This run uses the ASAP7 PDK with modified .lib files. The gates' delay, capacitance and power values were changed, so the results differ from those of the original ASAP7. The other PDK files (.lef, .gds, wire RC) are unchanged.

--- config.mk ---
export PLATFORM = asap7
export DESIGN_NAME = actuator_sched
export DESIGN_NICKNAME = d
export VERILOG_FILES = /design/src/rtl/actuator_sched.sv
export SDC_FILE = /design/constraint.sdc
export NUM_CORES = 1
export LEC_CHECK = 0
export BC_NLDM_LIB_FILES = /design/modified/asap7sc7p5t_AO_RVT_FF_nldm_211120.lib /design/modified/asap7sc7p5t_INVBUF_RVT_FF_nldm_220122.lib /design/modified/asap7sc7p5t_OA_RVT_FF_nldm_211120.lib /design/modified/asap7sc7p5t_SIMPLE_RVT_FF_nldm_211120.lib /design/modified/asap7sc7p5t_SEQ_RVT_FF_nldm_220123.lib
export BUFFER_PORTS_ARGS = -buffer_cell BUFx2_ASAP7_75t_R
export CAP_MARGIN = 10
export CORE_UTILIZATION = 49
export CORNER = BC
export CTS_CLUSTER_DIAMETER = 40
export DETAILED_ROUTE_END_ITERATION = 12
export GPL_ROUTABILITY_DRIVEN = 0
export GPL_TIMING_DRIVEN = 0
export PLACE_DENSITY = 0.76
export SYNTH_ARGS = -nofsm -noshare
export SYNTH_HDL_FRONTEND = slang
export SYNTH_SLANG_ARGS = --single-unit
--- constraint.sdc ---
# times in ps, capacitances in fF
create_clock -name clk -period 223 [get_ports clk]
set_input_delay 22.3 -clock clk [delete_from_list [all_inputs] [get_ports clk]]
set_output_delay 22.3 -clock clk [all_outputs]
set_load 10 [all_outputs]
--- src/rtl/actuator_sched.sv ---
// actuator_sched: single-owner scheduler driving a motor and a heater from button, UART and light requests.
// Define LIGHT_AUTO_EN to enable the light-level auto-run source (otherwise spi_done/led_data are ignored).
module actuator_sched #(
  parameter int unsigned TICK_DIV  = 100,
  parameter int unsigned MOTOR_SEC = 5,
  parameter int unsigned HEAT_SEC  = 3,
  parameter logic [7:0]  LIGHT_TH  = 8'h40
) (
  input  logic       clk,
  input  logic       n_rst,
  input  logic       bt_start,
  input  logic [7:0] rx_data,
  input  logic       rx_done,
  input  logic [7:0] led_data,
  input  logic       spi_done,
  output logic       motor_signal,
  output logic       heat_signal,
  output logic       busy,
  output logic [1:0] grant,
  output logic       done_pulse
);

  localparam int unsigned PRE_W   = (TICK_DIV > 1) ? $clog2(TICK_DIV) : 1;
  localparam int unsigned SEC_MAX = (MOTOR_SEC > HEAT_SEC) ? MOTOR_SEC : HEAT_SEC;
  localparam int unsigned SEC_W   = (SEC_MAX > 1) ? $clog2(SEC_MAX) : 1;

  localparam logic [7:0] BYTE_ABORT = 8'h30;
  localparam logic [7:0] BYTE_MOTOR = 8'h31;
  localparam logic [7:0] BYTE_HEAT  = 8'h32;

  localparam logic [1:0] G_NONE = 2'b00;
  localparam logic [1:0] G_BTN  = 2'b01;
  localparam logic [1:0] G_UART = 2'b10;

  typedef enum logic [1:0] {S_IDLE, S_MOTOR, S_HEAT, S_GAP} state_t;

  state_t           state;
  state_t           state_nx;
  logic [PRE_W-1:0] pre;
  logic [SEC_W-1:0] sec;
  logic             btn_p;
  logic             um_p;
  logic             uh_p;
  logic             req_um_c;
  logic             req_uh_c;
  logic             abort_c;
  logic             pre_last_c;
  logic             motor_end_c;
  logic             heat_end_c;
  logic             take_btn_c;
  logic             take_um_c;
  logic             take_uh_c;
  logic             motor_nx;
  logic             heat_nx;
  logic             busy_nx;
  logic             done_nx;
  logic [1:0]       grant_nx;

  assign req_um_c    = rx_done && (rx_data == BYTE_MOTOR);
  assign req_uh_c    = rx_done && (rx_data == BYTE_HEAT);
  assign abort_c     = rx_done && (rx_data == BYTE_ABORT);
  assign pre_last_c  = (pre == PRE_W'(TICK_DIV - 1));
  assign motor_end_c = pre_last_c && (sec == SEC_W'(MOTOR_SEC - 1));
  assign heat_end_c  = pre_last_c && (sec == SEC_W'(HEAT_SEC - 1));

`ifdef LIGHT_AUTO_EN
  localparam logic [1:0] G_LIGHT = 2'b11;

  logic lt_p;
  logic req_lt_c;
  logic take_lt_c;

  assign req_lt_c = spi_done && (led_data < LIGHT_TH);

  // Light pending bit; a new request in the grant cycle keeps it set
  always_ff @(posedge clk or negedge n_rst) begin
    if (!n_rst) lt_p <= 1'b0;
    else        lt_p <= (lt_p & ~(abort_c | take_lt_c)) | req_lt_c;
  end
`else
  logic unused_light;
  assign unused_light = ^{spi_done, led_data, LIGHT_TH};
`endif

  // One-deep pending bits; set dominates the grant clear
  always_ff @(posedge clk or negedge n_rst) begin
    if (!n_rst) begin
      btn_p <= 1'b0;
      um_p  <= 1'b0;
      uh_p  <= 1'b0;
    end else begin
      btn_p <= (btn_p & ~(abort_c | take_btn_c)) | bt_start;
      um_p  <= (um_p  & ~(abort_c | take_um_c))  | req_um_c;
      uh_p  <= (uh_p  & ~(abort_c | take_uh_c))  | req_uh_c;
    end
  end

  always_ff @(posedge clk or negedge n_rst) begin
    if (!n_rst) state <= S_IDLE;
    else        state <= state_nx;
  end

  // Next state and arbitration: heat-UART > motor-UART > button > light
  always_comb begin
    state_nx   = state;
    take_btn_c = 1'b0;
    take_um_c  = 1'b0;
    take_uh_c  = 1'b0;
`ifdef LIGHT_AUTO_EN
    take_lt_c  = 1'b0;
`endif
    case (state)
      S_IDLE: begin
        if (!abort_c) begin
          if (uh_p) begin
            state_nx  = S_HEAT;
            take_uh_c = 1'b1;
          end else if (um_p) begin
            state_nx  = S_MOTOR;
            take_um_c = 1'b1;
          end else if (btn_p) begin
            state_nx   = S_MOTOR;
            take_btn_c = 1'b1;
          end
`ifdef LIGHT_AUTO_EN
          else if (lt_p) begin
            state_nx  = S_MOTOR;
            take_lt_c = 1'b1;
          end
`endif
        end
      end
      S_MOTOR: if (abort_c || motor_end_c) state_nx = S_GAP;
      S_HEAT:  if (abort_c || heat_end_c)  state_nx = S_GAP;
      S_GAP:   if (pre_last_c)             state_nx = S_IDLE;
      default: state_nx = S_IDLE;
    endcase
  end

  // Prescaler and tick counter restart on every state entry
  always_ff @(posedge clk or negedge n_rst) begin
    if (!n_rst) begin
      pre <= '0;
      sec <= '0;
    end else if ((state_nx != state) || (state == S_IDLE)) begin
      pre <= '0;
      sec <= '0;
    end else if (pre_last_c) begin
      pre <= '0;
      sec <= sec + SEC_W'(1);
    end else begin
      pre <= pre + PRE_W'(1);
    end
  end

  // Output decode from the upcoming state so outputs track the transition edge
  always_comb begin
    motor_nx = (state_nx == S_MOTOR);
    heat_nx  = (state_nx == S_HEAT);
    busy_nx  = (state_nx != S_IDLE);
    done_nx  = !abort_c && (((state == S_MOTOR) && motor_end_c) ||
                            ((state == S_HEAT) && heat_end_c));
    grant_nx = G_NONE;
    if ((state_nx == S_MOTOR) || (state_nx == S_HEAT)) begin
      if (state != S_IDLE)               grant_nx = grant;
      else if (take_uh_c || take_um_c)   grant_nx = G_UART;
      else if (take_btn_c)               grant_nx = G_BTN;
`ifdef LIGHT_AUTO_EN
      else if (take_lt_c)                grant_nx = G_LIGHT;
`endif
    end
  end

  always_ff @(posedge clk or negedge n_rst) begin
    if (!n_rst) begin
      motor_signal <= 1'b0;
      heat_signal  <= 1'b0;
      busy         <= 1'b0;
      grant        <= G_NONE;
      done_pulse   <= 1'b0;
    end else begin
      motor_signal <= motor_nx;
      heat_signal  <= heat_nx;
      busy         <= busy_nx;
      grant        <= grant_nx;
      done_pulse   <= done_nx;
    end
  end

endmodule

--- asap7_excerpts/config.mk ---
# Excerpt of asap7/config.mk
# The design's config.mk overrides what is set with ?=.
export DONT_USE_CELLS          = *x1p*_ASAP7* *xp*_ASAP7*
export DONT_USE_CELLS          += SDF* ICG*
export MIN_ROUTING_LAYER       ?= M2
export MIN_CLK_ROUTING_LAYER   ?= M4
export MAX_ROUTING_LAYER       ?= M7
--- asap7_excerpts/tech.lef ---
# Excerpt of asap7/lef/asap7_tech_1x_201209.lef
LAYER M1
  TYPE ROUTING ;
  DIRECTION VERTICAL ;
  PITCH 0.036 ;
  WIDTH 0.018 ;
END M1
LAYER M2
  TYPE ROUTING ;
  DIRECTION HORIZONTAL ;
  WIDTH 0.018 ;
  PITCH 0.045 0.036 ;
END M2
LAYER M3
  TYPE ROUTING ;
  DIRECTION VERTICAL ;
  PITCH 0.036 ;
  WIDTH 0.018 ;
END M3
LAYER M4
  TYPE ROUTING ;
  DIRECTION HORIZONTAL ;
  PITCH 0.048 ;
  WIDTH 0.024 ;
END M4
LAYER M5
  TYPE ROUTING ;
  DIRECTION VERTICAL ;
  PITCH 0.048 ;
  WIDTH 0.024 ;
END M5
LAYER M6
  TYPE ROUTING ;
  DIRECTION HORIZONTAL ;
  PITCH 0.064 ;
  WIDTH 0.032 ;
END M6
LAYER M7
  TYPE ROUTING ;
  DIRECTION VERTICAL ;
  PITCH 0.064 ;
  WIDTH 0.032 ;
  TYPE ROUTING ;
  DIRECTION VERTICAL ;
END M7
# Excerpt of asap7/lef/asap7sc7p5t_28_R_1x_220121a.lef
SITE asap7sc7p5t
  CLASS CORE ;
  SIZE 0.054 BY 0.270 ;
END asap7sc7p5t
--- asap7_excerpts/setRC.tcl ---
# Excerpt of asap7/setRC.tcl
# Resistance in kohm and capacitance in fF, per um of wire. Final timing uses extracted values instead.
set_layer_rc -layer M2 -resistance 4.62311E-02 -capacitance 1.84542E-01
set_layer_rc -layer M3 -resistance 3.63251E-02 -capacitance 1.53955E-01
set_layer_rc -layer M4 -resistance 2.03083E-02 -capacitance 1.89434E-01
set_layer_rc -layer M5 -resistance 1.93005E-02 -capacitance 1.71593E-01
set_layer_rc -layer M6 -resistance 1.18619E-02 -capacitance 1.76146E-01
set_layer_rc -layer M7 -resistance 1.25311E-02 -capacitance 1.47030E-01
set_wire_rc -signal -resistance 3.23151E-02 -capacitance 1.73323E-01
set_wire_rc -clock -resistance 5.13971E-02 -capacitance 1.44549E-01
--- asap7_excerpts/modified/cells.lib ---
/* modified .lib: these are not the original PDK's values */
/* Excerpt of the modified library that the flow read. Cells: for some kinds of gate, the type with
   the most total area after synthesis (run 1). Some cells of the worst setup path after layout (run
   1) are included. Delay tables are given for some arcs of that path, cut to the rows and columns
   near its slews and loads. Of an arc's conditions, only those that set its delay on the path are
   kept. The other tables are samples, cut to their first index points. All files have the units and
   conditions of the first. Everything else is left out. */
/* /design/modified/asap7sc7p5t_AO_RVT_FF_nldm_211120.lib (modified) */
library (asap7sc7p5t_AO_RVT_FF_nldm_211120) {
  delay_model : table_lookup;
  capacitive_load_unit (1,ff);
  leakage_power_unit : "1pW";
  time_unit : "1ps";
  voltage_unit : "1V";
  nom_voltage : 0.77;
  lu_table_template (delay_template_7x7_x1) {
    variable_1 : input_net_transition;
    variable_2 : total_output_net_capacitance;
  }
  cell (AO21x1_ASAP7_75t_R) {
    area : 0.08748;
    leakage_power () {
      value : 157.469;
    }
    pin (Y) {
      direction : output;
      function : "(A1 * A2) + (B)";
      max_capacitance : 46.08;
    }
    pin (A1) {
      direction : input;
      capacitance : 0.458806;
      rise_capacitance : 0.458806;
      fall_capacitance : 0.452582;
    }
    pin (A2) {
      direction : input;
      capacitance : 0.469288;
      rise_capacitance : 0.469288;
      fall_capacitance : 0.469161;
    }
    pin (B) {
      direction : input;
      capacitance : 0.469503;
      rise_capacitance : 0.463845;
      fall_capacitance : 0.469503;
    }
  }
  cell (AO32x1_ASAP7_75t_R) {
    area : 0.11664;
    pin (Y) {
      direction : output;
      function : "(A1 * A2 * A3) + (B1 * B2)";
      max_capacitance : 46.08;
      timing () {
        related_pin : "B2";
        timing_sense : positive_unate;
        timing_type : combinational;
        when : "(A1 * A2 * !A3 * B1)";
        cell_rise (delay_template_7x7_x1) {
          index_1 ("5, 10");
          index_2 ("0.72, 1.44");
          values ( \
            "14.6589, 17.1022", \
            "15.4744, 17.9151" \
          );
        }
      }
    }
    pin (A1) {
      direction : input;
      capacitance : 0.41139;
      rise_capacitance : 0.407764;
      fall_capacitance : 0.41139;
    }
    pin (A2) {
      direction : input;
      capacitance : 0.347605;
      rise_capacitance : 0.347605;
      fall_capacitance : 0.345127;
    }
    pin (A3) {
      direction : input;
      capacitance : 0.382912;
      rise_capacitance : 0.382912;
      fall_capacitance : 0.380236;
    }
    pin (B1) {
      direction : input;
      capacitance : 0.359573;
      rise_capacitance : 0.359018;
      fall_capacitance : 0.359573;
    }
    pin (B2) {
      direction : input;
      capacitance : 0.327886;
      rise_capacitance : 0.327886;
      fall_capacitance : 0.324087;
    }
  }
}
/* /design/modified/asap7sc7p5t_INVBUF_RVT_FF_nldm_220122.lib (modified) */
library (asap7sc7p5t_INVBUF_RVT_FF_nldm_211120) {
  lu_table_template (delay_template_7x7_x1) {
    variable_1 : input_net_transition;
    variable_2 : total_output_net_capacitance;
  }
  cell (BUFx6f_ASAP7_75t_R) {
    area : 0.1458;
    leakage_power () {
      value : 584.483;
    }
    pin (Y) {
      direction : output;
      function : "A";
      max_capacitance : 184.32;
      timing () {
        related_pin : "A";
        timing_sense : positive_unate;
        timing_type : combinational;
        cell_fall (delay_template_7x7_x1) {
          index_1 ("5, 10, 20");
          index_2 ("5.76, 11.52");
          values ( \
            "16.2175, 19.5611", \
            "18.2806, 21.6489", \
            "22.0633, 25.3699" \
          );
        }
      }
    }
    pin (A) {
      direction : input;
      capacitance : 1.22651;
      rise_capacitance : 1.22651;
      fall_capacitance : 1.22325;
    }
  }
  cell (INVx1_ASAP7_75t_R) {
    area : 0.04374;
    leakage_power () {
      value : 75.0173;
    }
    pin (Y) {
      direction : output;
      function : "!A";
      max_capacitance : 46.08;
      timing () {
        related_pin : "A";
        timing_sense : negative_unate;
        timing_type : combinational;
        cell_rise (delay_template_7x7_x1) {
          index_1 ("5, 10, 20");
          index_2 ("0.72, 1.44, 2.88");
          values ( \
            "5.92027, 8.17137, 12.5794", \
            "7.60503, 10.0883, 14.4764", \
            "9.98929, 13.2878, 18.4854" \
          );
        }
      }
    }
    pin (A) {
      direction : input;
      capacitance : 0.471764;
      rise_capacitance : 0.471738;
      fall_capacitance : 0.471764;
    }
  }
}
/* /design/modified/asap7sc7p5t_OA_RVT_FF_nldm_211120.lib (modified) */
library (asap7sc7p5t_OA_RVT_FF_nldm_211120) {
  lu_table_template (delay_template_7x7_x1) {
    variable_1 : input_net_transition;
    variable_2 : total_output_net_capacitance;
  }
  cell (OAI21x1_ASAP7_75t_R) {
    area : 0.11664;
    leakage_power () {
      value : 204.211;
    }
    pin (Y) {
      direction : output;
      function : "(!A1 * !A2) + (!B)";
      max_capacitance : 46.08;
      timing () {
        related_pin : "A1";
        timing_sense : negative_unate;
        timing_type : combinational;
        cell_rise (delay_template_7x7_x1) {
          index_1 ("5, 10, 20");
          index_2 ("0.72, 1.44");
          values ( \
            "7.47162, 9.34924", \
            "8.94693, 10.7951", \
            "11.4091, 13.695" \
          );
        }
      }
    }
    pin (A1) {
      direction : input;
      capacitance : 1.22682;
      rise_capacitance : 1.22682;
      fall_capacitance : 1.21267;
    }
    pin (A2) {
      direction : input;
      capacitance : 1.06813;
      rise_capacitance : 1.06683;
      fall_capacitance : 1.06813;
    }
    pin (B) {
      direction : input;
      capacitance : 1.3651;
      rise_capacitance : 1.36449;
      fall_capacitance : 1.3651;
    }
  }
}
/* /design/modified/asap7sc7p5t_SIMPLE_RVT_FF_nldm_211120.lib (modified) */
library (asap7sc7p5t_SIMPLE_RVT_FF_nldm_250407) {
  lu_table_template (delay_template_7x7) {
    variable_1 : input_net_transition;
    variable_2 : total_output_net_capacitance;
  }
  power_lut_template (power_template_7x7) {
    variable_1 : input_transition_time;
    variable_2 : total_output_net_capacitance;
  }
  cell (AND4x1_ASAP7_75t_R) {
    area : 0.10206;
    cell_leakage_power : 71.1933;
    leakage_power () {
      value : 71.1933;
    }
    pin (Y) {
      direction : output;
      function : "(A * B * C * D)";
      max_capacitance : 46.08;
    }
    pin (A) {
      direction : input;
      capacitance : 0.526072;
      rise_capacitance : 0.52511;
      fall_capacitance : 0.526072;
    }
    pin (B) {
      direction : input;
      capacitance : 0.491087;
      rise_capacitance : 0.491087;
      fall_capacitance : 0.482653;
    }
    pin (C) {
      direction : input;
      capacitance : 0.489689;
      rise_capacitance : 0.489689;
      fall_capacitance : 0.480506;
    }
    pin (D) {
      direction : input;
      capacitance : 0.504045;
      rise_capacitance : 0.504045;
      fall_capacitance : 0.494278;
    }
  }
  cell (AND4x2_ASAP7_75t_R) {
    area : 0.11664;
    pin (Y) {
      direction : output;
      function : "(A * B * C * D)";
      max_capacitance : 92.16;
      timing () {
        related_pin : "B";
        timing_sense : positive_unate;
        timing_type : combinational;
        cell_fall (delay_template_7x7) {
          index_1 ("5, 10, 20");
          index_2 ("1.44, 2.88");
          values ( \
            "14.5635, 16.9985", \
            "16.5488, 18.9872", \
            "20.1313, 22.586" \
          );
        }
      }
    }
    pin (A) {
      direction : input;
      capacitance : 0.525478;
      rise_capacitance : 0.524614;
      fall_capacitance : 0.525478;
    }
    pin (B) {
      direction : input;
      capacitance : 0.490914;
      rise_capacitance : 0.490914;
      fall_capacitance : 0.482173;
    }
    pin (C) {
      direction : input;
      capacitance : 0.489094;
      rise_capacitance : 0.489094;
      fall_capacitance : 0.48007;
    }
    pin (D) {
      direction : input;
      capacitance : 0.503278;
      rise_capacitance : 0.503278;
      fall_capacitance : 0.493497;
    }
  }
  cell (NAND2x1_ASAP7_75t_R) {
    area : 0.08748;
    cell_leakage_power : 177.445;
    leakage_power () {
      value : 177.445;
    }
    pin (Y) {
      direction : output;
      function : "(!A) + (!B)";
      max_capacitance : 46.08;
      timing () {
        related_pin : "A";
        timing_sense : negative_unate;
        timing_type : combinational;
        cell_rise (delay_template_7x7) {
          index_1 ("5, 10, 20");
          index_2 ("0.72, 1.44");
          values ( \
            "8.60798, 10.8305", \
            "10.4273, 12.6631", \
            "13.6467, 16.3069" \
          );
        }
      }
      internal_power () {
        related_pin : "B";
        rise_power (power_template_7x7) {
          index_1 ("5, 10");
          index_2 ("0.72, 1.44");
          values ( \
            "0.31338, 0.342626", \
            "0.285821, 0.311195" \
          );
        }
      }
    }
    pin (A) {
      direction : input;
      capacitance : 0.733706;
      rise_capacitance : 0.733706;
      fall_capacitance : 0.710811;
    }
    pin (B) {
      direction : input;
      capacitance : 0.734774;
      rise_capacitance : 0.733679;
      fall_capacitance : 0.734774;
    }
  }
  cell (NOR2x1_ASAP7_75t_R) {
    area : 0.08748;
    cell_leakage_power : 54.5888;
    leakage_power () {
      value : 54.5888;
    }
    pin (Y) {
      direction : output;
      function : "(!A * !B)";
      max_capacitance : 46.08;
      timing () {
        related_pin : "A";
        timing_sense : negative_unate;
        timing_type : combinational;
        cell_rise (delay_template_7x7) {
          index_1 ("5, 10");
          index_2 ("0.72, 1.44, 2.88");
          values ( \
            "7.2763, 9.30214, 13.2644", \
            "8.58328, 10.6738, 14.6559" \
          );
        }
      }
      internal_power () {
        related_pin : "B";
        rise_power (power_template_7x7) {
          index_1 ("5, 10");
          index_2 ("0.72, 1.44");
          values ( \
            "0.454566, 0.465071", \
            "0.442886, 0.451598" \
          );
        }
      }
    }
    pin (A) {
      direction : input;
      capacitance : 0.980496;
      rise_capacitance : 0.947475;
      fall_capacitance : 0.980496;
    }
    pin (B) {
      direction : input;
      capacitance : 0.993771;
      rise_capacitance : 0.993771;
      fall_capacitance : 0.992007;
    }
  }
  cell (OR2x2_ASAP7_75t_R) {
    area : 0.08748;
    cell_leakage_power : 133.499;
    leakage_power () {
      value : 133.499;
    }
    pin (Y) {
      direction : output;
      function : "(A) + (B)";
      max_capacitance : 92.16;
    }
    pin (A) {
      direction : input;
      capacitance : 0.597084;
      rise_capacitance : 0.583971;
      fall_capacitance : 0.597084;
    }
    pin (B) {
      direction : input;
      capacitance : 0.594924;
      rise_capacitance : 0.594924;
      fall_capacitance : 0.59433;
    }
  }
  cell (OR4x1_ASAP7_75t_R) {
    area : 0.10206;
    pin (Y) {
      direction : output;
      function : "(A) + (B) + (C) + (D)";
      max_capacitance : 46.08;
      timing () {
        related_pin : "D";
        timing_sense : positive_unate;
        timing_type : combinational;
        cell_fall (delay_template_7x7) {
          index_1 ("5, 10");
          index_2 ("0.72, 1.44");
          values ( \
            "23.1844, 25.8031", \
            "23.9079, 26.5247" \
          );
        }
      }
    }
    pin (A) {
      direction : input;
      capacitance : 0.683207;
      rise_capacitance : 0.683207;
      fall_capacitance : 0.681595;
    }
    pin (B) {
      direction : input;
      capacitance : 0.638191;
      rise_capacitance : 0.62623;
      fall_capacitance : 0.638191;
    }
    pin (C) {
      direction : input;
      capacitance : 0.636827;
      rise_capacitance : 0.623653;
      fall_capacitance : 0.636827;
    }
    pin (D) {
      direction : input;
      capacitance : 0.655661;
      rise_capacitance : 0.641337;
      fall_capacitance : 0.655661;
    }
  }
  cell (TIEHIx1_ASAP7_75t_R) {
    area : 0.04374;
    cell_leakage_power : 1.1243;
    leakage_power () {
      value : 1.1243;
    }
    pin (H) {
      direction : output;
      function : "1";
    }
  }
  cell (XOR2x2_ASAP7_75t_R) {
    area : 0.16038;
    cell_leakage_power : 274.433;
    leakage_power () {
      value : 274.433;
    }
    pin (Y) {
      direction : output;
      function : "(A * !B) + (!A * B)";
      max_capacitance : 92.16;
      timing () {
        related_pin : "A";
        timing_sense : non_unate;
        timing_type : combinational;
        cell_rise (delay_template_7x7) {
          index_1 ("5, 10");
          index_2 ("1.44, 2.88");
          values ( \
            "23.0015, 25.5757", \
            "24.4626, 27.0409" \
          );
        }
      }
    }
    pin (A) {
      direction : input;
      capacitance : 0.816577;
      rise_capacitance : 0.75335;
      fall_capacitance : 0.816577;
    }
    pin (B) {
      direction : input;
      capacitance : 0.887027;
      rise_capacitance : 0.887027;
      fall_capacitance : 0.881664;
    }
  }
}
/* /design/modified/asap7sc7p5t_SEQ_RVT_FF_nldm_220123.lib (modified) */
library (asap7sc7p5t_SEQ_RVT_FF_nldm_220123) {
  lu_table_template (delay_template_7x7) {
    variable_1 : input_net_transition;
    variable_2 : total_output_net_capacitance;
  }
  power_lut_template (passive_power_template_7x1) {
    variable_1 : input_transition_time;
  }
  cell (DFFASRHQNx1_ASAP7_75t_R) {
    area : 0.37908;
    leakage_power () {
      value : 293.633;
    }
    pin (QN) {
      direction : output;
      function : "IQN";
      max_capacitance : 46.08;
      timing () {
        related_pin : "CLK";
        timing_sense : non_unate;
        timing_type : rising_edge;
        cell_fall (delay_template_7x7) {
          index_1 ("20, 40");
          index_2 ("1.44, 2.88");
          values ( \
            "34.9236, 39.8573", \
            "38.1581, 43.0846" \
          );
        }
      }
    }
    pin (CLK) {
      direction : input;
      capacitance : 0.49812;
      rise_capacitance : 0.49812;
      fall_capacitance : 0.497928;
      internal_power () {
        when : "(!D * !RESETN * !SETN * !QN)";
        rise_power (passive_power_template_7x1) {
          index_1 ("5, 10");
          values ( \
            "0.337845, 0.332957" \
          );
        }
      }
    }
    pin (D) {
      direction : input;
      capacitance : 0.617195;
      rise_capacitance : 0.617195;
      fall_capacitance : 0.614306;
    }
    pin (RESETN) {
      direction : input;
      capacitance : 0.79488;
      rise_capacitance : 0.79488;
      fall_capacitance : 0.7923;
    }
    pin (SETN) {
      direction : input;
      capacitance : 1.15282;
      rise_capacitance : 1.15049;
      fall_capacitance : 1.15282;
    }
    ff (IQN,IQNN) {
      clear : "!SETN";
      clocked_on : "CLK";
      next_state : "!D";
      preset : "!RESETN";
    }
  }
}
Results with the modified .lib:
# After elaboration in Yosys (flattened, before gate mapping)
# Index checks and enable logic that the tools add are counted.
[word_totals]
romBits = 0
inputBits = 21
elab_cells = 85
latchBits = 0
out_inout_bits = 6
memories = 0
ram_bits = 0
ff_bits = 21
[op_classes]
reduce_logical = 19
n_eq_ne = 13
add_sub_neg = 2
shift = 0
n_mux = 28
n_div = 0
bitwise_logic = 12
n_mul = 0
order_cmp = 0
[op_table]
columns = ["op", "count"]
rows = [
  ["equality test 8 x 6 -> 1 bit, second input constant", 3],
  ["two-way mux 2 bit", 10],
  ["two-way mux 7 bit", 2],
  ["two-way mux 1 bit", 13],
  ["logical AND 1 bit", 8],
  ["one-hot mux 2 bit (4 select lines)", 1],
  ["adder 7 x 1 -> 7 bit, second input constant", 1],
  ["equality test 7 bit, second input constant", 1],
  ["equality test 2 bit, second input constant", 3],
  ["logical OR 1 bit", 6],
  ["two-way mux 3 bit", 2],
  ["OR 1 bit", 6],
  ["nonzero test 2 bit", 3],
  ["equality test 2 x 1 -> 1 bit, second input constant", 2],
  ["adder 3 x 1 -> 3 bit, second input constant", 1],
  ["AND 1 bit", 3],
  ["equality test 3 x 2 -> 1 bit, second input constant", 1],
  ["equality test 3 bit, second input constant", 1],
  ["inverter 1 bit", 3],
  ["logical NOT 2 bit", 1],
  ["!= test 2 bit", 1],
  ["!= test 2 bit, second input constant", 1],
  ["logical NOT 1 bit", 1],
]

# Longest topological paths before layout
# Gate-level depths: netlist (run 1).
[depth]
ltp_word = 9
ltp_mapped = 8
depth_no_buf = 6

# Worst setup path after synthesis (run 1)
# Ideal clock, no wire load.
[synth_timing]
path_type = "register to register"
start = "register pre[5]"
end = "register grant[0]"
path_slack_ps = 3.5
t_required_ps = 211.6
setup_ps = 11.4
synth_period_minus_slack_ps = 219.5
stages_incl_launch_ff = 9
t_arrival_ps = 208.1
path_cell_list = "DFFASRHQNx1 > OR2x2 > OR4x1 > BUFx6f > OR5x1 > AND4x2 > XOR2x2 > AO32x1 > BUFx3"
[synth_via]
elab_chain_len = 8
[synth_lines]
columns = ["item", "line", "rtl"]
rows = [
  ["from (decl)", "39", "logic [PRE_W-1:0] pre;"],
  ["from (signal assigned)", "152", "pre <= pre + PRE_W'(1);"],
  ["equality test 7 bit (*)", "62", "assign pre_last_c = (pre == PRE_W'(TICK_DIV - 1));"],
  ["logical AND 1 bit (on tied branches)", "64, 63", ""],
  ["logical OR 1 bit (on tied branches)", "134, 133", ""],
  ["two-way mux 2 bit (on tied branches)", "134, 133", ""],
  ["one-hot mux 2 bit (4 select lines) (*)", "112", "case (state)"],
  ["equality test 2 x 1 -> 1 bit or equality test 2 bit (tied branches)", "164", "if ((state_nx == S_MOTOR) || (state_nx == S_HEAT)) begin"],
  ["logical OR 1 bit (*)", "164", ""],
  ["!= test 2 bit (no source line) or two-way mux 2 bit (tied branches)", "n/a", ""],
  ["to (signal assigned)", "185", "grant <= grant_nx;"],
  ["to (decl)", "19", "output logic [1:0] grant,"],
]
# Mark *: on every way between the ends. The rest lies on a longest branch, timed or not.
# A chain may end at the register's enable or synchronous reset.

# Final worst setup path (run 1)
[layout_timing]
start = "register pre[6]"
end = "register grant[1]"
# The elaborated chain is that of the path after synthesis.

# Use of the excerpt's cells after synthesis (run 1)
[synth_cells_by_type]
columns = ["cell", "count", "total_area_um2"]
rows = [
  ["DFFASRHQNx1", 21, 7.961],
  ["NAND2x1", 13, 1.137],
  ["NOR2x1", 8, 0.700],
  ["XOR2x2", 4, 0.642],
  ["AND4x1", 6, 0.612],
  ["INVx1", 14, 0.612],
  ["OR2x2", 6, 0.525],
  ["OAI21x1", 4, 0.467],
  ["AO21x1", 5, 0.437],
  ["OR4x1", 3, 0.306],
  ["BUFx6f", 2, 0.292],
  ["AO32x1", 2, 0.233],
  ["AND4x2", 1, 0.117],
  ["TIEHIx1", 1, 0.044],
  ["other types (12)", 32, 3.251],
  ["total", 122, 17.336],
]

# Cell delays on the worst setup path of the routed design (run 1)
# Loads are pin plus wire capacitance. Wire resistance can move a delay away from a plain table lookup.
[layout_launch]
path_type = "register to register"
launch_clock_arrival_ps = 40.7
[layout_path_arcs]
columns = ["cell", "pins", "edges", "input_wire_delay_ps", "in_slew_ps", "fanout", "load_cap_fF", "arc_delay_ps"]
rows = [
  ["DFFASRHQNx1", "CLK to QN", "rise to fall", 0.0, 29.9, 2, 1.68, 37.2],
  ["OR2x2", "B to Y", "fall to fall", 0.3, 16.2, 1, 0.83, 16.9],
  ["OR4x1", "D to Y", "fall to fall", 0.1, 5.9, 1, 1.27, 25.3],
  ["BUFx6f", "A to Y", "fall to fall", 0.1, 11.7, 8, 6.06, 18.8],
  ["OR5x1", "D to Y", "fall to fall", 0.8, 11.2, 3, 2.16, 34.4],
  ["AND4x2", "B to Y", "fall to fall", 0.2, 17.9, 2, 1.90, 20.0],
  ["XOR2x2", "A to Y", "fall to rise", 0.3, 9.4, 2, 0.93, 23.4],
  ["AO32x1", "B2 to Y", "rise to rise", 0.1, 7.5, 1, 0.70, 15.0],
  ["BUFx3", "A to Y", "rise to rise", 0.1, 8.5, 1, 0.66, 14.4],
]
[layout_path_end]
t_arrival_ps = 247.8
t_required_ps = 253.9
path_slack_ps = 6.1

Results with the modified .lib:
==> results of run 1 <==
==> stage by stage <==
| stage | util (%) | cell area [µm²] | hold slack (ps) |
|---|---|---|---|
| 2_1_floorplan | - | 18.21 | 9.115 |
| 3_3_place_gp | 61.73 | 20.60 | 38.74 |
| 3_5_place_dp | 61.73 | 20.60 | 39.39 |
| 4_1_cts | 64.79 | 21.62 | 8.205 |
| 5_1_grt | 66.10 | 22.06 | 7.167 |
| 6_report | 66.10 | 22.06 | 8.876 |
==> worst reg2reg max path: stages (launching register included) <==
cell,delay (ps)
DFFASRHQNx1,37
OR2x2,17
OR4x1,25
BUFx6f,19
OR5x1,35
AND4x2,20
XOR2x2,24
AO32x1,15
BUFx3,14
==> kinds of logic after synthesis <==
logic type / Yosys count / synth area share (%)
xor gates and xnor gates: 5 / 4.626
other: 1 / 0.2523
buffers and inverters: 21 / 7.569
AOI/OAI and AO/OA: 18 / 11.61
DFF: 21 / 45.92
and+or+nand+nor: 56 / 30.03
==> sequential cells by signal (all words and copies together) (netlist names) <==
signal,count
btn_p,1
busy,1
done_pulse,1
grant,2
heat_signal,1
motor_signal,1
pre,7
sec,3
state,2
uh_p,1
um_p,1
==> worst paths after layout <==
| path | from | depth (start not counted) | end |
|---|---|---|---|
| max | pre[6] | 8 | grant[1] |
| min | bt_start | 3 | btn_p |
| max reg2reg | pre[6] | 8 | grant[1] |
| min reg2reg | um_p | 2 | um_p |
| max in group asynchronous | n_rst | 2 | pre[3] |
| min in group asynchronous | n_rst | 2 | pre[0] |
==> cell type report <==
| cell class | instances | share of cell area [%] |
|---|---|---|
| multi-input combinational | 79 | 37.14 |
| sequential | 21 | 36.09 |
| timing repair buffer | 28 | 9.914 |
| tap | 42 | 5.552 |
| tie | 21 | 4.164 |
| buffer | 7 | 3.173 |
| inverter | 14 | 2.776 |
| clock buffer | 3 | 0.9914 |
| clock inverter | 1 | 0.1983 |
==> cells in the final DEF (no fill, tap or decap), drive strengths merged <==
master,count
INV,15
BUF,38
TIEHI,21
AO32,2
AND4,7
NOR2,8
AND2,3
OR4,3
OA31,1
AND3,5
XOR2,4
DFFASRHQN,21
OR2,6
XNOR2,1
OA211,1
OR3,6
AOI21,2
AND5,3
OR5,2
OAI21,4
OA21,3
AO21,5
NAND2,13
==> metal layers <==
layer / vias up / global-route usage (%) / wire length (µm)
M1: 496 / - / -
M2: 666 / 13.33 / 107
M3: 58 / 12.82 / 150
M4: 9 / 2.391 / 26
M5: 0 / 1.204 / 5
M6: 0 / 0 / 0
M7: - / 0 / 0
==> report_power, final <==
group          switching [W]  total (W)  leakage, nW  internal (W)
clock              0.0000401  0.0000582        0.330     0.0000182
combinational     0.00000989  0.0000157         19.4    0.00000578
sequential        0.00000145   0.000100         3.66     0.0000988
==> timing repair <==
action / in CTS / in global routing
hold buffers: 2 / 0
pin swaps: 0 / 1
endpoints found under the setup margin: 2 / 2
setup buffers: 7 / 3
hold endpoints to repair: 22 / 0
gates resized for setup: 0 / 1
==> reports/qor.yml, run 1 <==
outcome:
  outcome: "finished, final reports clean"
floorplanning:
  die_h_um: 7.948
  dieArea_um2: 63.17
  core_area_um2: 33.37
  start_util_pct: 51.94
  fp-row-count: 21
  die_x_um: 7.948
  ios: 27
synth:
  yosys_warnings: 1
  syn_area_per_cell_um2: 0.1421
  yosys-top-cells-area: "DFFASRHQNx1 (46%), NAND2x1 (6.6%), NOR2x1 (4.0%)"
  synth_top_area_share_pct: 45.92
  synthMostInstantiatedCell: "DFFASRHQNx1"
  syn_inst: 122
  ys_ff_latch: 21
  async_flop_share_pct: 100.0
  synth_area_leader_cell: "DFFASRHQNx1"
  synth.top_cells.by_count: "DFFASRHQNx1 (21), INVx1 (14), NAND2x1 (13)"
  netlist_area_um2: 17.34
  ys.flop_type: "DFFASRHQNx1"
  synth.distinct_cells: 26
  yosysSeqAreaShare_pct: 45.92
clock_network:
  clock_sinks: 21
  cts_tree: "built"
  numCtsBuffers: 3
  htreeDepth: 1
  cts_root_buffer: "BUFx2"
  clkSlewWorstSetupHoldPaths_ps: 30
  cts_buffer_depth: 2
  clk_latency_ps: 41
timing:
  worst_slack_ps: 6.094
  rsz0062_at_grt: "false"
  slew_headroom_pct: 73.86
  skew_ps: 3.306
  tightest_slew_ps: 83.65
  setup_viol: 0
  fin_crit_ps: 216.9
  finalSetupTns_ps: 0
  finalCritPeriodShare_pct: 97.27
  hold_viol_final: 0
  max_freq_mhz: 4610
  slew_viol_final: 0
critical_path:
  cp-end-kind: "flip-flop"
  worstSetupPathType: "flip-flop to flip-flop"
  path_buf_inv: 2
  required_ps: 254
  cp-start-kind: "flip-flop"
  path_delay_family: "simple AND/OR/NAND/NOR gates"
  path_max_fanout: 8
  cp_data_arrival_time_ps: 248
  cpMaxStageDelayCell: "DFFASRHQNx1"
  rrSetupSlack_ps: 6
  path_cells: "OR2x2, OR4x1, BUFx6f, OR5x1, AND4x2, XOR2x2, AO32x1, BUFx3"
  critical-path-max-stage-delay_ps: 37
cells_and_area:
  ff_latch_area_um2: 7.961
  area_growth_pct: 27.25
  multiInputGateArea_um2: 8.194
  stdcell_count: 216
  nets: 196
  drive_gt1_share_pct: 33.91
  insertedDiodeCount: 0
  num-fill-cells: 178
power_and_ir_drop:
  ir_worst_vdd_v: 0.006131
  pwr_density_cell_mw_per_mm2: 7897
  finalPower_w: 0.0001742
  p_leak_nw: 23.35
global_route:
  grt_start_max_net_pins: 22
  grt_usage_pct: 6.099
  grt_pass1_wl_um: 488
  overflow: 0
  grt_pass1_vias: 1208
place:
  io_buffers: 16
  dp_cells: 200
  post-place-ws_ps: -4.964
  hpwl_um: 212.2
route:
  wirelength_um: 290
  vias: 1229
  ant_nets: 0
  viasPerCell: 5.690
  firstDrtPassIters: 2
  post_drt_wl_per_cell_um: 1.343
  drc: 0
  drt_iter0_markers: 11
flow_run:
  maxCapViolCount: 0
min_path:
  hp-class: "input pin to flip-flop"
No activity file was read; power rests on OpenSTA's default activity.
==> run 2, diff against run 1 <==
- CORE_UTILIZATION: 49 -> 48
- PLACE_DENSITY: 0.76 -> 0.75
Results with the modified .lib:
==> reports/qor.yml, run 2 (synthesis gave the netlist of run 1 again) <==
critical_path:
  path_cells: "OR2x2, OR4x1, BUFx6f, OR5x1, AND4x2, XOR2x2, AO32x1, BUFx3"
  path_max_fanout: 7  # -1
  required_ps: 256  # +3 ps
  r2r_cells: 8  # unchanged
  crit_path_end: "grant[0]"
  worstSetupPathType: "flip-flop to flip-flop"
  cp_data_arrival_time_ps: 251  # +4 ps
  startpoint: "pre[0]"
  cpMaxStageDelayCell: "DFFASRHQNx1"
  reg2reg_to: "grant[0]"
  worstReg2RegStart: "pre[0]"
  critical-path-max-stage-delay_ps: 39  # +2 ps
  rrSetupSlack_ps: 5  # about the same
  cp-start-kind: "flip-flop"
  cp-end-kind: "flip-flop"
timing:
  max_freq_mhz: 4586  # -0.53%
  setup_viol: 0  # unchanged
  finalCritPeriodShare_pct: 97.78  # +0.51 points
  skew_ps: 3.508  # +0.2019 ps
  hold_viol_final: 0  # unchanged
  fin_crit_ps: 218.1  # +1.145 ps
  tightest_slew_ps: 79.98  # -3.669 ps
  slew_viol_final: 0  # unchanged
  slew_headroom_pct: 75.01  # +1.1 points
floorplanning:
  dieArea_um2: 64.14  # +1.5%
  die_x_um: 8.009  # +0.77%
  fp-row-count: 21  # unchanged
  core_area_um2: 33.68  # +0.92%
  die_h_um: 8.009  # +0.77%
  start_util_pct: 51.47  # -0.47 points
  ios: 27  # unchanged
clock_network:
  cts_buffer_depth: 2  # unchanged
  cts_tree: "built"
  cts_root_buffer: "BUFx2"
  clock_sinks: 21  # unchanged
  numCtsBuffers: 3  # unchanged
  htreeDepth: 1  # unchanged
  clkSlewWorstSetupHoldPaths_ps: 32  # +2 ps
  clk_latency_ps: 43  # +2 ps
global_route:
  grt_start_max_net_pins: 22  # unchanged
  grt_usage_pct: 5.949  # -0.15 points
  grt_pass1_vias: 1217  # +0.75%
  overflow: 0  # unchanged
  grt_pass1_wl_um: 510  # +4.5%
cells_and_area:
  top_register: "pre"
  postLayoutCellArea_um2: 21.99  # -0.33%
  insertedDiodeCount: 0  # unchanged
  nets: 196  # unchanged
  top_regs: "pre x7, sec x3"
  layout_common_cells: "BUFx2 (23), DFFASRHQNx1 (21), TIEHIx1 (21)"
  drive_gt1_share_pct: 34.48  # +0.57 points
  largest_register_ffs: 7  # unchanged
  layout_commonest_cell: "BUFx2"
  finalCoreUtilization_pct: 65.28  # -0.82 points
  area_growth_pct: 26.83
route:
  wirelength_um: 291  # +0.34%
  drt_iter0_markers: 21  # +10
  post_drt_wl_per_cell_um: 1.347  # +0.34%
  viasPerCell: 5.806  # +2.0%
  drc: 0  # unchanged
  wl_m4_um: 26  # unchanged
  firstDrtPassIters: 2  # unchanged
  vias: 1254  # +2.0%
  wl_m3_um: 149  # -0.67%
  ant_nets: 0  # unchanged
  m2_length_um: 109  # +1.9%
flow_run:
  maxCapViolCount: 0  # unchanged
outcome:
  outcome: "finished, final reports clean"
min_path:
  hp-class: "input pin to flip-flop"
power_and_ir_drop:
  pwr_density_cell_mw_per_mm2: 8139  # +3.1%
  ir_worst_vdd_v: 0.002760  # -55%
  finalPower_w: 0.0001790  # +2.7%
  p_leak_nw: 23.75  # +1.7%
place:
  io_buffers: 16  # unchanged
  placedInstanceArea_um2: 20.60  # unchanged
  hpwl_um: 212.9  # +0.33%
==> run 2: worst max-delay path: cells and delay by family, from the launching register on <==
kind	cells	cell delay (ps)
AOI/OAI and AO/OA	1	16
DFF	1	39
xor gates and xnor gates	1	23
and+or+nand+nor	4	97
buffers and inverters	2	33
==> run 2: what timing repair did <==
item                                    CTS  global route
pin swaps                                 0             2
endpoints found under the setup margin    2             2
gates resized for setup                   0             2
hold endpoints to repair                 22             0
hold buffers                              2             0
setup buffers                             6             4
==> run 2: per-stage QoR <==
step	hold slack, ps	TNS [ps]	std cells	worst slack [ps]
after CTS	5.864	0	212	1.048
after detailed placement	39.25	-10.83	200	-6.138
after floorplan	9.115	0	142	3.526
after global routing	4.404	-0.02595	216	-0.02595
final	6.309	0	216	4.949
after global placement	38.78	-9.225	200	-5.546
==> run 2: worst min-delay path by stage <==
stage,start,end,slack [ps],depth (start not counted)
after detailed placement,bt_start,btn_p,39,2
after CTS,bt_start,btn_p,6,3
after global placement,bt_start,btn_p,39,2
after global routing,bt_start,btn_p,4,3
final,bt_start,btn_p,6,3
after floorplan,n_rst,btn_p,9,0
==> run 2: per-layer routing <==
metal  GRT usage [%]  share of wire [%]  up-vias
M1                 -                  -      496
M2             12.75                 37      670
M3             12.43                 51       76
M4             1.948                8.9       12
M5             1.909                2.4        0
M6                 0                  0        0
M7                 0                  0        -
==> run 2: power by group <==
group | internal [W] | total (W) | switching (W)
registers | 0.0000988 | 0.000100 | 0.00000147
clock network | 0.0000193 | 0.0000630 | 0.0000438
logic | 0.00000578 | 0.0000156 | 0.00000983
total | 0.000124 | 0.000179 | 0.0000551
==> run 2: final cells by class <==
cell class / count / area, µm²
flip-flops and latches: 21 / 7.961
multi-input cells: 79 / 8.034
fillers: 193 / 11.69
repair buffers: 28 / 2.245
tie cells: 21 / 0.9185
well taps: 42 / 1.225
inverters: 14 / 0.6124
clock buffers: 3 / 0.2187
clock inverters: 1 / 0.07290
plain buffers: 7 / 0.6998
==> run 3, diff against run 2 <==
- PLACE_DENSITY: 0.75 -> 0.72
- clock period: 223 -> 255 ps (I/O delays scaled with it)
Results with the modified .lib:
==> reports/qor.yml, run 3 (synthesis gave the netlist of run 1 again) <==
floorplanning:
  dieArea_um2: 64.14  # unchanged
  start_util_pct: 51.47  # unchanged
  core_area_um2: 33.68  # unchanged
  die_x_um: 8.009  # unchanged
  die_h_um: 8.009  # unchanged
  fp-row-count: 21  # unchanged
  ios: 27  # unchanged
critical_path:
  required_ps: 287  # +31 ps
  path_max_fanout: 8  # +1
  cp-start-kind: "flip-flop"
  path_buf_inv: 2  # unchanged
  worstSetupPathType: "flip-flop to flip-flop"
  critical-path-max-stage-delay_ps: 46  # +7 ps
  path_cells: "OR2x2, OR4x1, BUFx6f, OR5x1, AND4x2, XOR2x2, AO32x1, BUFx3"
  cp_data_arrival_time_ps: 266  # +15 ps
  cp-end-kind: "flip-flop"
  cpMaxStageDelayCell: "DFFASRHQNx1"
  path_delay_family: "simple AND/OR/NAND/NOR gates"
global_route:
  grt_pass1_vias: 1123  # -7.7%
  grt_usage_pct: 5.517  # -0.43 points
  grt_pass1_wl_um: 473  # -7.3%
  overflow: 0  # unchanged
  grt_start_max_net_pins: 22  # unchanged
clock_network:
  cts_buffer_depth: 2  # unchanged
  clk_latency_ps: 41  # about the same
  post-cts-setup-buffers: 0  # -6
  cts_root_buffer: "BUFx2"
  cts_resized: 0  # unchanged
  clkSlewWorstSetupHoldPaths_ps: 30  # -3 ps
  numCtsBuffers: 3  # unchanged
  htreeDepth: 1  # unchanged
  cts_tree: "built"
  cts-hold-fix-buffers: 1  # -1
  clock_sinks: 21  # unchanged
timing:
  hold_viol_final: 2  # +2
  max_freq_mhz: 4272  # -6.8%
  finalSetupTns_ps: 0  # unchanged
  rsz0062_at_grt: "false"
  worst_slack_ps: 20.94  # +15.99 ps
  skew_ps: 3.037  # -0.4705 ps
  slew_headroom_pct: 75.48  # +0.48 points
  setup_viol: 0  # unchanged
  hold_slack_ps: -0.07468  # -6.383 ps
  slew_viol_final: 0  # unchanged
  tightest_slew_ps: 78.45  # -1.526 ps
  fin_crit_ps: 234.1  # +16.01 ps
  finalCritPeriodShare_pct: 91.79  # -6.0 points
power_and_ir_drop:
  p_leak_nw: 20.28  # -15%
  ir_worst_vdd_v: 0.002107  # -24%
  pwr_density_cell_mw_per_mm2: 7283  # -11%
route:
  vias: 1175  # -6.3%
  wirelength_um: 282  # -3.1%
  drt_iter0_markers: 47  # +120%
  firstDrtPassIters: 2  # unchanged
  drc: 0  # unchanged
  post_drt_wl_per_cell_um: 1.376  # +2.1%
  ant_nets: 0  # unchanged
  wl_m4_um: 26  # unchanged
  m2_length_um: 111  # +1.8%
  top_layer_used: "M5"
  wl_m3_um: 138  # -7.4%
  viasPerCell: 5.732  # -1.3%
cells_and_area:
  num-fill-cells: 192  # -0.52%
  layout_commonest_cell: "BUFx2"
  largest_register_ffs: 7  # unchanged
  top_regs: "pre x7, sec x3"
  drive_gt1_share_pct: 28.83  # -5.6 points
  nets: 185  # -5.6%
  area_growth_pct: 20.77
  insertedDiodeCount: 0  # unchanged
  top_register: "pre"
  stdcell_count: 205  # -5.1%
  layout_common_cells: "BUFx2 (22), DFFASRHQNx1 (21), TIEHIx1 (21)"
outcome:
  violations: "negative hold slack"
  outcome: "finished with violations"
place:
  io_buffers: 16  # unchanged
  dp_cells: 200  # unchanged
  post-place-ws_ps: 26.46  # +32.60 ps
  hpwl_um: 218.6  # +2.7%
min_path:
  hp-class: "input pin to asynchronous set/reset pin"
flow_run:
  maxCapViolCount: 0  # unchanged
run 3: final timing paths:
check,start,endpoint,slack (ps),cells after the start
worst max register to register,pre[5],grant[0],21,8
worst max-delay path,pre[5],grant[0],21,8
worst min register to register,um_p,um_p,43,2
max in group asynchronous,n_rst,pre[6],240,1
worst min-delay path,n_rst,pre[0],-0.07,1
min in group clk,bt_start,btn_p,11,3
run 3: power by group:
group | leakage (nW) | switching [W] | internal [W] | total, W
Combinational | 16.3 | 0.00000845 | 0.00000481 | 0.0000133
Sequential | 3.66 | 0.00000132 | 0.0000864 | 0.0000877
Clock | 0.330 | 0.0000356 | 0.0000159 | 0.0000515
run 3: stage by stage:
stage	cell area [µm²]	util (%)	hold slack (ps)	power, W
final	20.94	62.16	-0.07468	0.0001525
after detailed placement	20.60	61.17	41.58	0.0001035
after floorplan	18.21	-	12.32	0.00009726
after global routing	20.94	62.16	0.2820	0.0001585
after CTS	20.94	62.16	0.4502	0.0001544
after global placement	20.60	61.17	40.93	0.0001032
run 3: cell type report:
type	instances	area (µm²)	share of cell area, %
multi-input combinational	79	8.019	38.30
sequential	21	7.961	38.02
timing repair buffer	17	1.239	5.919
tap	42	1.225	5.850
tie	21	0.9185	4.387
buffer	7	0.6998	3.343
inverter	14	0.6124	2.925
clock buffer	3	0.2187	1.045
clock inverter	1	0.04374	0.2089
run 3: layer usage:
layer  GRT usage [%]  vias to the layer above
M2             12.54                      646
M3             10.87                       49
M7                 0                        -
M5             1.909                        0
M6                 0                        0
M4             1.760                        6
M1                 -                      474
